--- src/rtl/pipe_pkg.sv ---
// Shared definitions for the pipeline skid-register slice: default words and
// the occupancy-state encoding.
package pipe_pkg;

  localparam logic [31:0] NOP_WORD_DEFAULT = 32'h0000_0000;
  localparam logic [31:0] ZERO_WORD        = 32'h0000_0000;

  // Bit 0 is MAIN.valid and bit 1 is SKID.valid, so the valid flags are the
  // state flops themselves and SKID-without-MAIN has no encoding.
  typedef enum logic [1:0] {
    OCC_EMPTY = 2'b00,
    OCC_ONE   = 2'b01,
    OCC_TWO   = 2'b11
  } occ_e;

endpackage

--- src/rtl/pipe_skid_if.sv ---
// Upstream/downstream handshake bundle for pipe_skid_reg. The slave modport is
// the stage's view; the master modport is the surrounding pipeline's view.
interface pipe_skid_if #(
  parameter int DATA_W = 32,
  parameter int PC_W   = 32
);

  logic              in_valid;
  logic              in_ready;
  logic [DATA_W-1:0] in_instr;
  logic [PC_W-1:0]   in_pc;
  logic              out_valid;
  logic              out_ready;
  logic [DATA_W-1:0] out_instr;
  logic [PC_W-1:0]   out_pc;

  modport slave (
    input  in_valid, in_instr, in_pc, out_ready,
    output in_ready, out_valid, out_instr, out_pc
  );

  modport master (
    output in_valid, in_instr, in_pc, out_ready,
    input  in_ready, out_valid, out_instr, out_pc
  );

endinterface

--- src/rtl/pipe_perf_cnt.sv ---
// Saturating event counter used for the optional stage performance counters.
module pipe_perf_cnt #(
  parameter int W = 16
) (
  input  logic         clk,
  input  logic         rst,
  input  logic         inc,
  output logic [W-1:0] cnt
);

  always_ff @(posedge clk or negedge rst) begin
    if (!rst) begin
      cnt <= '0;
    end else if (inc && (cnt != '1)) begin
      cnt <= cnt + W'(1);
    end
  end

endmodule

--- src/rtl/pipe_skid_reg.sv ---
// Two-slot pipeline skid register with stall/flush; stall_cnt and flush_cnt
// ports exist only when PIPE_SKID_PERF_EN is defined.
module pipe_skid_reg
  import pipe_pkg::*;
#(
  parameter int                DATA_W   = 32,
  parameter int                PC_W     = 32,
  parameter logic [DATA_W-1:0] NOP_WORD = DATA_W'(NOP_WORD_DEFAULT),
  parameter int                CNT_W    = 16
) (
  input  logic             clk,
  input  logic             rst,
  input  logic             stall,
  input  logic             flush,
  pipe_skid_if.slave       bus
`ifdef PIPE_SKID_PERF_EN
  ,
  output logic [CNT_W-1:0] stall_cnt,
  output logic [CNT_W-1:0] flush_cnt
`endif
);

  occ_e              state_q, state_d;
  logic [DATA_W-1:0] main_instr_q, main_instr_d;
  logic [PC_W-1:0]   main_pc_q, main_pc_d;
  logic [DATA_W-1:0] skid_instr_q, skid_instr_d;
  logic [PC_W-1:0]   skid_pc_q, skid_pc_d;
  logic              main_valid, skid_valid;
  logic              push, pop;

  assign main_valid = state_q[0];
  assign skid_valid = state_q[1];

  // Gated by rst so the stage refuses entries while held in reset.
  assign bus.in_ready = rst && !skid_valid && !stall;

  assign push = bus.in_valid && bus.in_ready;
  assign pop  = main_valid && bus.out_ready && !stall;

  assign bus.out_valid = main_valid;
  assign bus.out_instr = main_instr_q;
  assign bus.out_pc    = main_pc_q;

  always_comb begin
    // NOTE: every output of this block gets a default first so no path can
    // leave a variable unassigned and infer a latch.
    state_d      = state_q;
    main_instr_d = main_instr_q;
    main_pc_d    = main_pc_q;
    skid_instr_d = skid_instr_q;
    skid_pc_d    = skid_pc_q;

    if (flush) begin
      state_d      = OCC_EMPTY;
      main_instr_d = NOP_WORD;
    end else if (!stall) begin
      case (state_q)
        OCC_EMPTY: begin
          if (push) begin
            state_d      = OCC_ONE;
            main_instr_d = bus.in_instr;
            main_pc_d    = bus.in_pc;
          end
        end
        OCC_ONE: begin
          if (push && pop) begin
            main_instr_d = bus.in_instr;
            main_pc_d    = bus.in_pc;
          end else if (push) begin
            state_d      = OCC_TWO;
            skid_instr_d = bus.in_instr;
            skid_pc_d    = bus.in_pc;
          end else if (pop) begin
            // Keep out_instr at NOP whenever MAIN is empty.
            state_d      = OCC_EMPTY;
            main_instr_d = NOP_WORD;
          end
        end
        OCC_TWO: begin
          if (pop) begin
            state_d      = OCC_ONE;
            main_instr_d = skid_instr_q;
            main_pc_d    = skid_pc_q;
          end
        end
        default: state_d = OCC_EMPTY;
      endcase
    end
  end

  // NOTE: sequential state uses non-blocking assignments so every flop
  // samples pre-edge values regardless of process ordering.
  always_ff @(posedge clk or negedge rst) begin
    if (!rst) begin
      state_q      <= OCC_EMPTY;
      main_instr_q <= NOP_WORD;
      main_pc_q    <= PC_W'(ZERO_WORD);
      skid_instr_q <= NOP_WORD;
      skid_pc_q    <= PC_W'(ZERO_WORD);
    end else begin
      state_q      <= state_d;
      main_instr_q <= main_instr_d;
      main_pc_q    <= main_pc_d;
      skid_instr_q <= skid_instr_d;
      skid_pc_q    <= skid_pc_d;
    end
  end

`ifdef PIPE_SKID_PERF_EN
  pipe_perf_cnt #(.W(CNT_W)) u_stall_cnt (
    .clk (clk),
    .rst (rst),
    .inc (stall && !flush),
    .cnt (stall_cnt)
  );

  pipe_perf_cnt #(.W(CNT_W)) u_flush_cnt (
    .clk (clk),
    .rst (rst),
    .inc (flush && (main_valid || skid_valid)),
    .cnt (flush_cnt)
  );
`endif

endmodule

--- src/flat_wrapper.sv ---
// flat-port wrapper written by rule: the top's interface ports become plain ports
module pipe_skid_reg_flat import pipe_pkg::*;
#(
  parameter int                DATA_W   = 32,
  parameter int                PC_W     = 32,
  parameter logic [DATA_W-1:0] NOP_WORD = DATA_W'(NOP_WORD_DEFAULT),
  parameter int                CNT_W    = 16
)
  (clk, rst, stall, flush, bus_in_valid, bus_in_instr, bus_in_pc, bus_out_ready, bus_in_ready, bus_out_valid, bus_out_instr, bus_out_pc);
  pipe_skid_if #(.DATA_W(DATA_W), .PC_W(PC_W)) bus_i ();
  input  logic clk;
  input  logic rst;
  input  logic stall;
  input  logic flush;
  input wire logic [$bits(bus_i.in_valid)-1:0] bus_in_valid;
  input wire logic [$bits(bus_i.in_instr)-1:0] bus_in_instr;
  input wire logic [$bits(bus_i.in_pc)-1:0] bus_in_pc;
  input wire logic [$bits(bus_i.out_ready)-1:0] bus_out_ready;
  output wire logic [$bits(bus_i.in_ready)-1:0] bus_in_ready;
  output wire logic [$bits(bus_i.out_valid)-1:0] bus_out_valid;
  output wire logic [$bits(bus_i.out_instr)-1:0] bus_out_instr;
  output wire logic [$bits(bus_i.out_pc)-1:0] bus_out_pc;
  assign bus_i.in_valid = bus_in_valid;
  assign bus_i.in_instr = bus_in_instr;
  assign bus_i.in_pc = bus_in_pc;
  assign bus_i.out_ready = bus_out_ready;
  assign bus_in_ready = bus_i.in_ready;
  assign bus_out_valid = bus_i.out_valid;
  assign bus_out_instr = bus_i.out_instr;
  assign bus_out_pc = bus_i.out_pc;
  pipe_skid_reg #(.DATA_W(DATA_W), .PC_W(PC_W), .NOP_WORD(NOP_WORD), .CNT_W(CNT_W)) u_core (.clk(clk), .rst(rst), .stall(stall), .flush(flush), .bus(bus_i));
endmodule
--- config.mk ---
export PLATFORM = ihp-sg13g2
export DESIGN_NAME = pipe_skid_reg_flat
export DESIGN_NICKNAME = d
export VERILOG_FILES = /design/src/rtl/pipe_pkg.sv /design/src/rtl/pipe_skid_if.sv /design/src/rtl/pipe_perf_cnt.sv /design/src/rtl/pipe_skid_reg.sv /design/src/flat_wrapper.sv
export SDC_FILE = /design/constraint.sdc
export NUM_CORES = 1
export LEC_CHECK = 0
export ABC_AREA = 1
export BUFFER_PORTS_ARGS = -buffer_cell sg13g2_buf_2
export CORE_ASPECT_RATIO = 1.25
export CORE_MARGIN = 24
export CORE_UTILIZATION = 59
export DETAILED_ROUTE_END_ITERATION = 16
export PLACE_DENSITY_LB_ADDON = 0.08
export SKIP_LAST_GASP = 1
export SLEW_MARGIN = 20
export SYNTH_ARGS = -nofsm -noshare
export SYNTH_HDL_FRONTEND = slang
export SYNTH_SLANG_ARGS = --single-unit
--- constraint.sdc ---
create_clock -name clk -period 1.9 [get_ports clk]
set_clock_uncertainty 0.05 [all_clocks]
set_input_delay 0.285 -clock clk [delete_from_list [all_inputs] [get_ports clk]]
set_output_delay 0.285 -clock clk [all_outputs]
set_load 0.005 [all_outputs]
==> results of run 1 <==
logic make-up (layout without fill, tap and decap cells):
logic type / Yosys count / in the layout / share of synthesized area
DFF: 130 / 130 / 0.562
muxes: 32 / 32 / 0.0512
buffers and inverters: 79 / 307 / 0.0740
AOI/OAI and AO/OA: 101 / 101 / 0.0813
and+or+nand+nor: 321 / 321 / 0.232
final cells by class:
class                      count  share of cell area
sequential                   130               0.452
multi-input combinational    454               0.293
timing repair buffer         217               0.131
clock buffer                  49               0.107
inverter                      39              0.0160
clock inverter                 2            0.000773
worst reg2reg max path: cells and delay by family, from the launching register on:
kind | cells | stage delay (ns)
flops | 1 | 0.26
compound gates | 1 | 0.05
simple gates | 6 | 0.51
buf+inv | 4 | 0.51
layer usage:
| layer | track usage | vias to the layer above | share of wire |
|---|---|---|---|
| Metal1 | - | 2661 | - |
| Metal2 | 0.218 | 2222 | 0.55 |
| Metal3 | 0.133 | 63 | 0.43 |
| Metal4 | 0.000753 | 0 | 0.022 |
| Metal5 | 0 | - | 0 |
per-stage QoR:
step,util,std cells,instance area (um^2),power [uW]
after floorplan,-,663,11300,5970
after global placement,0.671,840,12600,6450
after detailed placement,0.671,840,12600,6520
after CTS,0.752,891,14100,10000
after global routing,0.752,891,14100,10400
final,0.752,891,14100,9970
worst paths after layout:
| kind | slack, ns | end | startpoint | cells past startpoint |
|---|---|---|---|---|
| max | 0.40 | u_core.bus.out_instr[2] | u_core.state_q[1] | 11 |
| min | 0.06 | u_core.skid_pc_q[22] | bus_in_pc[22] | 3 |
| max reg2reg | 0.40 | u_core.bus.out_instr[2] | u_core.state_q[1] | 11 |
| min reg2reg | 0.24 | u_core.bus.out_instr[0] | u_core.bus.out_instr[0] | 2 |
| max in group asynchronous | 0.73 | u_core.bus.out_pc[30] | rst | 5 |
| min in group asynchronous | 0.14 | u_core.bus.out_instr[5] | rst | 1 |
report_power, final:
| group | switching, uW | internal, uW |
|---|---|---|
| combinational | 722 | 641 |
| clock | 990 | 2490 |
| sequential | 269 | 4860 |
| total | 1980 | 7990 |
registers in the layout, indices dropped and copies added, names as in the netlist:
name,count
u_core.bus.out_instr,32
u_core.bus.out_pc,32
u_core.skid_instr_q,32
u_core.skid_pc_q,32
u_core.state_q,2
cell usage in the layout (no fill, tap or decap), drive strengths merged:
master,count
buf,266
nand2,219
dfrbpq,130
nor2,93
a21oi,88
inv,41
mux2,32
o21ai,13
nand3,5
nor3,2
nor2b,1
nand3b,1
==> out/qor.txt, run 1 <==
Outcome: complete, but fails checks
Failing checks: fanout limit
Core ar.: 18700 um^2
Largest stage delay, worst path: 0.26 ns
FMAX: 668 MHz
Mean area per synthesized cell: 17.1 um^2
Number of antenna-violating nets in the routed design: 0
Iter 0 DRT Violations: 240
Maximum fanout encountered on the critical timing path: 8
Pin count of the biggest net entering global routing: 17
Worst slack at placement: 0.243 ns
Kind of end point of the critical path: flip-flop
Max-fanout violation count: 1
Final max-slew violation count: 0
Synth Net Count: 733
CTS Sinks: 130
Final weighted congestion in routability-driven placement: 0.546
Startpoint types: flip-flop
Max-capacitance violation count: 0
Total standard cell area after synthesis: 11300 um^2
Cell count after synthesis: 663
Static leakage: 0.403 uW
Share of Yosys cell area claimed by the top area cell type: 0.562
Number of core rows: 40
Number of buffers added on ports: 135
Cell Chain, Critical Path: nand2_2 -> buf_1 -> inv_8 -> a21oi_2 -> nand2_2 -> nand2_2 -> nand2_2 -> buf_2 -> buf_1 -> nand2_1 -> nand2_2
DRC violations left: 0
Number of H-tree levels: 5
1st-pass router iterations: 4
Sum of Metal3 wire segment lengths after detailed routing: 9400 um
Synth Warn #: 1
Crit path required time: 2.10 ns
Largest vdd supply drop: 11800 uV
Clock transition at the registers of the reported paths: 0.02 ns
Prevailing post-synth register cell: dfrbpq_1
Most frequent cells after synthesis: 148 x nand2_1, 130 x dfrbpq_1, 90 x nor2_1
TritonCTS clock tree: built
RSZ-0062 raised after global routing: no
# fillers: 821
Tightest Hold Check Type: in -> reg
WL/cell: 24.7 um
Final worst setup slack: 0.402 ns
Sequential standard cell area: 6370 um^2
GRT Residual Overflow: 0
Maximum count of clock buffers along a single path: 3
Routed wire length: 22000 um
Area growth, synth to finish: 24.2%
Vias after detailed routing: 4946
Detailed Place HPWL: 16900 um
Antenna diodes: 0
Number of distinct library cells after synthesis: 21
Number of well-tap cells placed: 0
Net count, final: 961
Total Routing Usage GR: 0.0861
Initial standard-cell utilization of the core: 0.605
Combined buffer and inverter count along the critical path: 4
Total of cells resized after clock tree synthesis: 0
CTS Root Cell: buf_8
Max transition margin: 0.898
Flip-flop and latch count after synthesis: 130
Dominant cells by area after synthesis: dfrbpq_1 56%, nand2_1 9.5%, a21oi_1 7.0%
Post-synthesis cell type with the largest combined area: dfrbpq_1
Critical Setup Path Class: reg -> reg
Final period demand of the worst path: 1.50 ns
Later-pin clock latency in the skew report: 0.36 ns
Fraction of layout cells with a size suffix above 1: 0.299
Seq/Total Area, Yosys: 0.562
Data arrival time of the critical path: 1.69 ns
Post-CTS setup buffer count: 0
Most common cell type on the critical path: nand2_2
Io pins: 136
Total CTS buffers: 49
Final total negative setup slack: 0 ns
Number of vias per cell: 5.55
Transition time of the tightest slew-check pin: 0.255 ns
Most frequent cell after synthesis: nand2_1
Horizontal extent of the die: 172 um
Routed wl Metal4: 478 um
Die extent in y: 203 um
Largest delay contributor family on the critical path: simple AND/OR/NAND/NOR gates
Global-route wire length before repair: 34600 um
Metal2 layer wirelength in the final routing: 12100 um
Initial antenna violation count: 0
Total of hold buffers inserted after clock tree synthesis: 0
Post-Route Hold Slack: 0.0601 ns
Multi-input gate area: 4130 um^2
Via count of the first global-routing pass: 5275
Power density of the placed cells: 708 nW/um^2
Area of the die: 34900 um^2
Final setup violation count: 0
Master of the slowest instance on the critical path: dfrbpq_1
Final number of hold-violating endpoints: 0
Share of the clock period used by the worst path: 0.788
Power figures use the tool's default switching activity.
==> run 2: changes to the inputs <==
--- a/config.mk
+++ b/config.mk
@@ -9,7 +9,7 @@
 export BUFFER_PORTS_ARGS = -buffer_cell sg13g2_buf_2
 export CORE_ASPECT_RATIO = 1.25
 export CORE_MARGIN = 24
-export CORE_UTILIZATION = 59
+export CORE_UTILIZATION = 55
 export DETAILED_ROUTE_END_ITERATION = 16
 export PLACE_DENSITY_LB_ADDON = 0.08
 export SKIP_LAST_GASP = 1
==> constraint.sdc (replaced) <==
create_clock -name clk -period 1.4 [get_ports clk]
set_clock_uncertainty 0.05 [all_clocks]
set_input_delay 0.21 -clock clk [delete_from_list [all_inputs] [get_ports clk]]
set_output_delay 0.21 -clock clk [all_outputs]
set_load 0.005 [all_outputs]
==> out/qor.txt, run 2 (synthesized netlist as in run 1, its figures left out) <==
Critical Setup Path Class: reg -> reg
Max-fanout violation count: 1 (unchanged)
Power density of the placed cells: 905 nW/um^2 (+28%)
Sequential power share: 0.507 (-0.007)
Final total negative setup slack: 0 ns (unchanged)
Sum of Metal3 wire segment lengths after detailed routing: 9680 um (+3.0%)
Crit path required time: 1.60 ns (-0.50 ns)
GRT Residual Overflow: 0 (unchanged)
Total CTS buffers: 49 (unchanged)
Switching portion of total power: 0.200 (+0.000992)
Final max-slew violation count: 0 (unchanged)
Final period demand of the worst path: 1.29 ns (-0.206 ns)
Maximum count of clock buffers along a single path: 3 (unchanged)
Failing checks: fanout limit
Number of core rows: 41 (+2.5%)
Clock transition at the registers of the reported paths: 0.02 ns (about the same)
# placed instances: 844 (+0.48%)
Net count, final: 1021 (+6.2%)
CTS Sinks: 130 (unchanged)
Number of buffers added on ports: 135 (unchanged)
Number of vias per cell: 5.53 (-0.36%)
Via count of the first global-routing pass: 5663 (+7.4%)
Number of well-tap cells placed: 0 (unchanged)
Proportion of power drawn by combinational gates: 0.150 (+0.013)
Pin count of the biggest net entering global routing: 17 (unchanged)
Share of the clock period used by the worst path: 0.923 (+0.135)
Total Routing Usage GR: 0.0869 (+0.000856)
Largest vdd supply drop: 23600 uV (+100%)
1st-pass router iterations: 4 (unchanged)
Core ar.: 19900 um^2 (+6.1%)
Number of H-tree levels: 5 (unchanged)
Most frequent cells in the layout: 148 x nand2_1, 148 x buf_2, 130 x dfrbpq_1
Routed wire length: 23400 um (+6.3%)
Tightest Hold Check Type: in -> reg
Iter 0 DRT Violations: 234 (-2.5%)
Detailed Place HPWL: 17400 um (+2.9%)
Global-route wire length before repair: 36700 um (+5.8%)
Area growth, synth to finish: 33.8%
Maximum fanout encountered on the critical timing path: 8 (unchanged)
Highest metal layer used by the detailed router: Metal5
Overall power: 13700 uW (+38%)
Transition time of the tightest slew-check pin: 0.235 ns (-0.0198 ns)
Finished Layout Cells: 951 (+6.7%)
Later-pin clock latency in the skew report: 0.37 ns (about the same)
CTS Root Cell: buf_8
Int Power: 11000 uW (+38%)
TritonCTS clock tree: built
WL/cell: 24.6 um (-0.38%)
Startpoint types: flip-flop
Power share of the clock group: 0.344 (-0.005)
Kind of end point of the critical path: flip-flop
Post-Route Hold Slack: 0.00814 ns (-0.0520 ns)
Final weighted congestion in routability-driven placement: 0.525 (-3.8%)
Routed wl Metal4: 463 um (-3.1%)
Data arrival time of the critical path: 1.49 ns (-0.20 ns)
Max-capacitance violation count: 0 (unchanged)
Initial standard-cell utilization of the core: 0.571 (-0.0347)
Outcome: complete, but fails checks
Final design instance area without fill: 15200 um^2 (+7.8%)
Placed Area: 12800 um^2 (+1.6%)
Max transition margin: 0.906 (+0.00789)
Static leakage: 0.432 uW (+7.1%)
FMAX: 774 MHz (+16%)
Metal2 layer wirelength in the final routing: 13200 um (+9.0%)
Switching power summed over all nets: 2740 uW (+38%)
RSZ-0062 raised after global routing: no
Final setup violation count: 0 (unchanged)
DRC violations left: 0 (unchanged)
Initial antenna violation count: 0 (unchanged)
Number of antenna-violating nets in the routed design: 0 (unchanged)
Io pins: 136 (unchanged)
Horizontal extent of the die: 176 um (+2.6%)
Final number of hold-violating endpoints: 0 (unchanged)
Vias after detailed routing: 5260 (+6.3%)
Area of the die: 36800 um^2 (+5.4%)
Die extent in y: 209 um (+2.7%)
Antenna diodes: 0 (unchanged)
Fraction of layout cells with a size suffix above 1: 0.303 (+0.00430)
-- run 2: cell count changes in the layout (fill, tap and decap cells not counted) --
cell,delta
buf_8,+7
buf_1,-16
dlygate4sd3_1,+54
buf_4,+5
buf_2,+10
-- run 2: final timing paths --
| kind | to | cells after the start | slack, ns | start |
|---|---|---|---|---|
| max | u_core.skid_instr_q[22] | 7 | 0.11 | u_core.state_q[0] |
| min | u_core.skid_pc_q[27] | 3 | 0.008 | bus_in_pc[27] |
| max reg2reg | u_core.skid_instr_q[22] | 7 | 0.11 | u_core.state_q[0] |
| min reg2reg | u_core.skid_pc_q[28] | 2 | 0.24 | u_core.skid_pc_q[28] |
| max in group asynchronous | u_core.bus.out_pc[8] | 5 | 0.43 | rst |
| min in group asynchronous | u_core.skid_pc_q[4] | 2 | 0.18 | rst |
-- run 2: area by class of cell --
class,instances,area (um^2)
Clock buffer,49,1500
Fill cell,829,4690
Multi-Input combinational cell,454,4130
Sequential cell,130,6370
Inverter,39,225
Timing Repair Buffer,277,2930
Clock inverter,2,10.9
-- run 2: stage by stage --
step,util,setup slack (ns)
after floorplan,-,0.245
after global placement,0.642,0.0784
after detailed placement,0.642,0.0424
after CTS,0.761,0.0665
after global routing,0.764,0.00176
final,0.764,0.108
-- run 2: repair_timing --
action                                 CTS  global route
hold buffers                            52             2
setup endpoints to repair                0             9
endpoints found under the hold margin   53             2
setup buffers                            0             2
resized for setup                        0             1
-- run 2: layer usage --
| metal | vias to the layer above | track usage |
|---|---|---|
| Metal1 | 2783 | - |
| Metal2 | 2392 | 0.224 |
| Metal3 | 83 | 0.133 |
| Metal4 | 2 | 0.00236 |
| Metal5 | - | 0 |
-- run 2: power groups by stage --
stage          registers [uW]  clock network (uW)  logic, uW
3_5_place_dp             6980                   0       1950
3_3_place_gp             6960                   0       1870
5_1_grt                  7040                4940       2300
6_report                 6960                4720       2060
2_1_floorplan            6910                   0       1190
4_1_cts                  6960                4750       2060
-- run 2: critical path, stage by stage (launching register included) --
cell      delay (ns)
dfrbpq_1        0.19
buf_2           0.14
nand2_1         0.12
nor2_1          0.11
nand2_1         0.12
buf_4           0.13
buf_1           0.14
mux2_1          0.17
==> run 3: changes to the inputs <==
--- a/config.mk
+++ b/config.mk
@@ -5,7 +5,6 @@
 export SDC_FILE = /design/constraint.sdc
 export NUM_CORES = 1
 export LEC_CHECK = 0
-export ABC_AREA = 1
 export BUFFER_PORTS_ARGS = -buffer_cell sg13g2_buf_2
 export CORE_ASPECT_RATIO = 1.25
 export CORE_MARGIN = 24
==> out/qor.txt, run 3 <==
Outcome: complete, but fails checks
Failing checks: fanout limit
Data arrival time of the critical path: 1.48 ns (about the same)
Hold Crit Endpoint: u_core.skid_pc_q[0]
Critical Setup Path Class: reg -> reg
Number of antenna-violating nets in the routed design: 0 (unchanged)
CTS Sinks: 130 (unchanged)
Routed wire length: 23900 um (+2.4%)
Number of buffers added on ports: 135 (unchanged)
Worst hold path cell count: 2 (-1)
FF-to-FF Start: u_core.state_q[1]
Placed Area: 12300 um^2 (-3.4%)
Total CTS buffers: 49 (unchanged)
Number of core rows: 41 (unchanged)
Share of the clock period used by the worst path: 0.923 (about the same)
Startpoint types: flip-flop
CTS Root Cell: buf_8
Final max-slew violation count: 0 (unchanged)
Final weighted congestion in routability-driven placement: 0.553 (+5.3%)
Max transition margin: 0.896 (-0.00999)
Cell Chain, Critical Path: nor2_2 -> nand2_2 -> nor4_2 -> buf_2 -> buf_2 -> mux2_1
Total Routing Usage GR: 0.0896 (+0.00264)
Max-fanout violation count: 1 (unchanged)
Cell count after synthesis: 523 (-21%)
Via count of the first global-routing pass: 5410 (-4.5%)
Fraction of layout cells with a size suffix above 1: 0.272 (-0.0309)
Hold path start: bus_in_pc[0]
GRT Residual Overflow: 0 (unchanged)
Net count, final: 868 (-15%)
Final number of hold-violating endpoints: 0 (unchanged)
Horizontal extent of the die: 175 um (-0.99%)
Mean area per synthesized cell: 21.1 um^2 (+23%)
Synth Net Count: 593 (-19%)
Finished Layout Cells: 798 (-16%)
Die extent in y: 206 um (-1.0%)
Overall power: 11300 uW (-18%)
Power density of the placed cells: 775 nW/um^2 (-14%)
Synth Warn #: 1 (unchanged)
Number of distinct library cells after synthesis: 23 (+9.5%)
Number of well-tap cells placed: 0 (unchanged)
1st-pass router iterations: 4 (unchanged)
Area of the die: 36000 um^2 (-2.0%)
Antenna diodes: 0 (unchanged)
Initial standard-cell utilization of the core: 0.564 (-0.00699)
FMAX: 774 MHz (about the same)
RSZ-0062 raised after global routing: yes
Seq/Total Area, Yosys: 0.578 (+0.0157)
Flop2flop setup slack: 0.11 ns (about the same)
Final setup violation count: 0 (unchanged)
Pin count of the biggest net entering global routing: 17 (unchanged)
Share of Yosys cell area claimed by the top area cell type: 0.578 (+0.0157)
# placed instances: 700 (-17%)
TritonCTS clock tree: built
Crit path required time: 1.59 ns (about the same)
Maximum fanout encountered on the critical timing path: 8 (unchanged)
Largest stage delay, worst path: 0.21 ns (+0.02 ns)
Most frequent cells after synthesis: 130 x dfrbpq_1, 64 x a221oi_1, 64 x mux2_1
Flip-flop and latch count after synthesis: 130 (unchanged)
Worst Reg2Reg Path Length in Cells: 6 (-1)
Leading cell type in the layout, fill and taps excluded: buf_2
Most frequent cell after synthesis: dfrbpq_1
Terminus of the critical flop-to-flop path: u_core.skid_pc_q[2]
Maximum count of clock buffers along a single path: 3 (unchanged)
Tightest Hold Check Type: in -> reg
Final design instance area without fill: 14600 um^2 (-3.7%)
Detailed Place HPWL: 17700 um (+1.8%)
Most frequent cells in the layout: 153 x buf_2, 130 x dfrbpq_1, 65 x buf_1
Prevailing post-synth register cell: dfrbpq_1
Io pins: 136 (unchanged)
Core ar.: 19600 um^2 (-1.5%)
Iter 0 DRT Violations: 334 (+43%)
Transition time of the tightest slew-check pin: 0.260 ns (+0.0250 ns)
Clock transition at the registers of the reported paths: 0.02 ns (about the same)
Largest vdd supply drop: 15000 uV (-37%)
Static leakage: 0.441 uW (+2.1%)
Number of H-tree levels: 5 (unchanged)
Total of cells resized after clock tree synthesis: 0 (unchanged)
Most common cell type on the critical path: buf_2
Area growth, synth to finish: 32.5%
DRC violations left: 0 (unchanged)
Post-synthesis cell type with the largest combined area: dfrbpq_1
Number of vias per cell: 6.26 (+13%)
Metal2 layer wirelength in the final routing: 12800 um (-3.2%)
Dominant cells by area after synthesis: dfrbpq_1 58%, mux2_1 11%, a221oi_1 8.4%
Routed wl Metal4: 631 um (+36%)
Total standard cell area after synthesis: 11000 um^2 (-2.7%)
WL/cell: 30.0 um (+22%)
Later-pin clock latency in the skew report: 0.36 ns (about the same)
Max-capacitance violation count: 0 (unchanged)
Vias after detailed routing: 4995 (-5.0%)
Final total negative setup slack: 0 ns (unchanged)
Global-route wire length before repair: 37200 um (+1.5%)
Sum of Metal3 wire segment lengths after detailed routing: 10500 um (+8.7%)
Initial antenna violation count: 0 (unchanged)
Kind of end point of the critical path: flip-flop
Final period demand of the worst path: 1.29 ns (+0.000278 ns)
Master of the slowest instance on the critical path: dfrbpq_1
[run 3: cell count changes in the layout (fill, tap and decap cells not counted), moves of 33 or more]
cell,previous run,this run
nor2_1,90,38
nand2_2,71,2
a22oi_1,0,33
a21oi_1,87,1
nand2_1,148,0
a221oi_1,0,64
[run 3: layout make-up]
cell class              instances  area [um^2]
clock buffers                  49         1500
flip-flops and latches        130         6370
multi-input cells             310         3770
repair buffers                273         2770
clock inverters                 2         10.9
inverters                      34          187
fillers                       805         4960
[run 3: kinds of logic (layout without fill, tap and decap cells)]
| kind of cell | after synthesis | in the layout | synth area share |
|---|---|---|---|
| simple gates | 115 | 115 | 0.0917 |
| mux | 64 | 64 | 0.105 |
| flops | 130 | 130 | 0.578 |
| compound gates | 131 | 131 | 0.145 |
| buf+inv | 83 | 358 | 0.0808 |
[run 3: per-stage QoR]
| stage | util | hold WS (ns) | setup WS (ns) |
|---|---|---|---|
| 2_1_floorplan | - | 0.221 | 0.248 |
| 3_3_place_gp | 0.630 | 0.225 | 0.0290 |
| 3_5_place_dp | 0.630 | 0.227 | -0.0120 |
| 4_1_cts | 0.743 | 0.000573 | 0.0890 |
| 5_1_grt | 0.747 | 0.000341 | -0.00786 |
| 6_report | 0.747 | 0.0150 | 0.108 |
[run 3: metal layers]
layer | up-vias | global-route usage | part of all wire
Metal5 | - | 0 | 0
Metal4 | 0 | 0.00200 | 0.026
Metal1 | 2551 | - | -
Metal2 | 2337 | 0.226 | 0.53
Metal3 | 107 | 0.140 | 0.44
[run 3: timing repair]
action | in CTS | in global routing
endpoints found under the hold margin | 42 | 5
hold buffers | 42 | 5
endpoints found under the setup margin | 0 | 1
setup buffers | 0 | 0
[run 3: how the worst max path moves through the flow]
stage / start / end / slack [ns] / cells past startpoint
2_1_floorplan: bus_in_valid / u_core.skid_instr_q[0] / 0.25 / 7
3_3_place_gp: rst / u_core.skid_pc_q[19] / 0.03 / 7
3_5_place_dp: rst / u_core.skid_pc_q[2] / -0.01 / 7
4_1_cts: u_core.state_q[1] / u_core.skid_pc_q[2] / 0.09 / 6
5_1_grt: u_core.state_q[1] / u_core.skid_instr_q[24] / -0.008 / 6
6_report: u_core.state_q[1] / u_core.skid_pc_q[2] / 0.11 / 6
[run 3: report_power, final]
part           total [uW]  switching [uW]  internal (uW)
Clock                4730            1350           3380
Combinational         907             402            505
Sequential           5680             135           5550
[run 3: worst max-delay path, delay by kind of cell (launching register included)]
kind	cells	cell delay [ns]
buffers and inverters	2	0.35
DFF	1	0.21
muxes	1	0.19
and+or+nand+nor	3	0.36
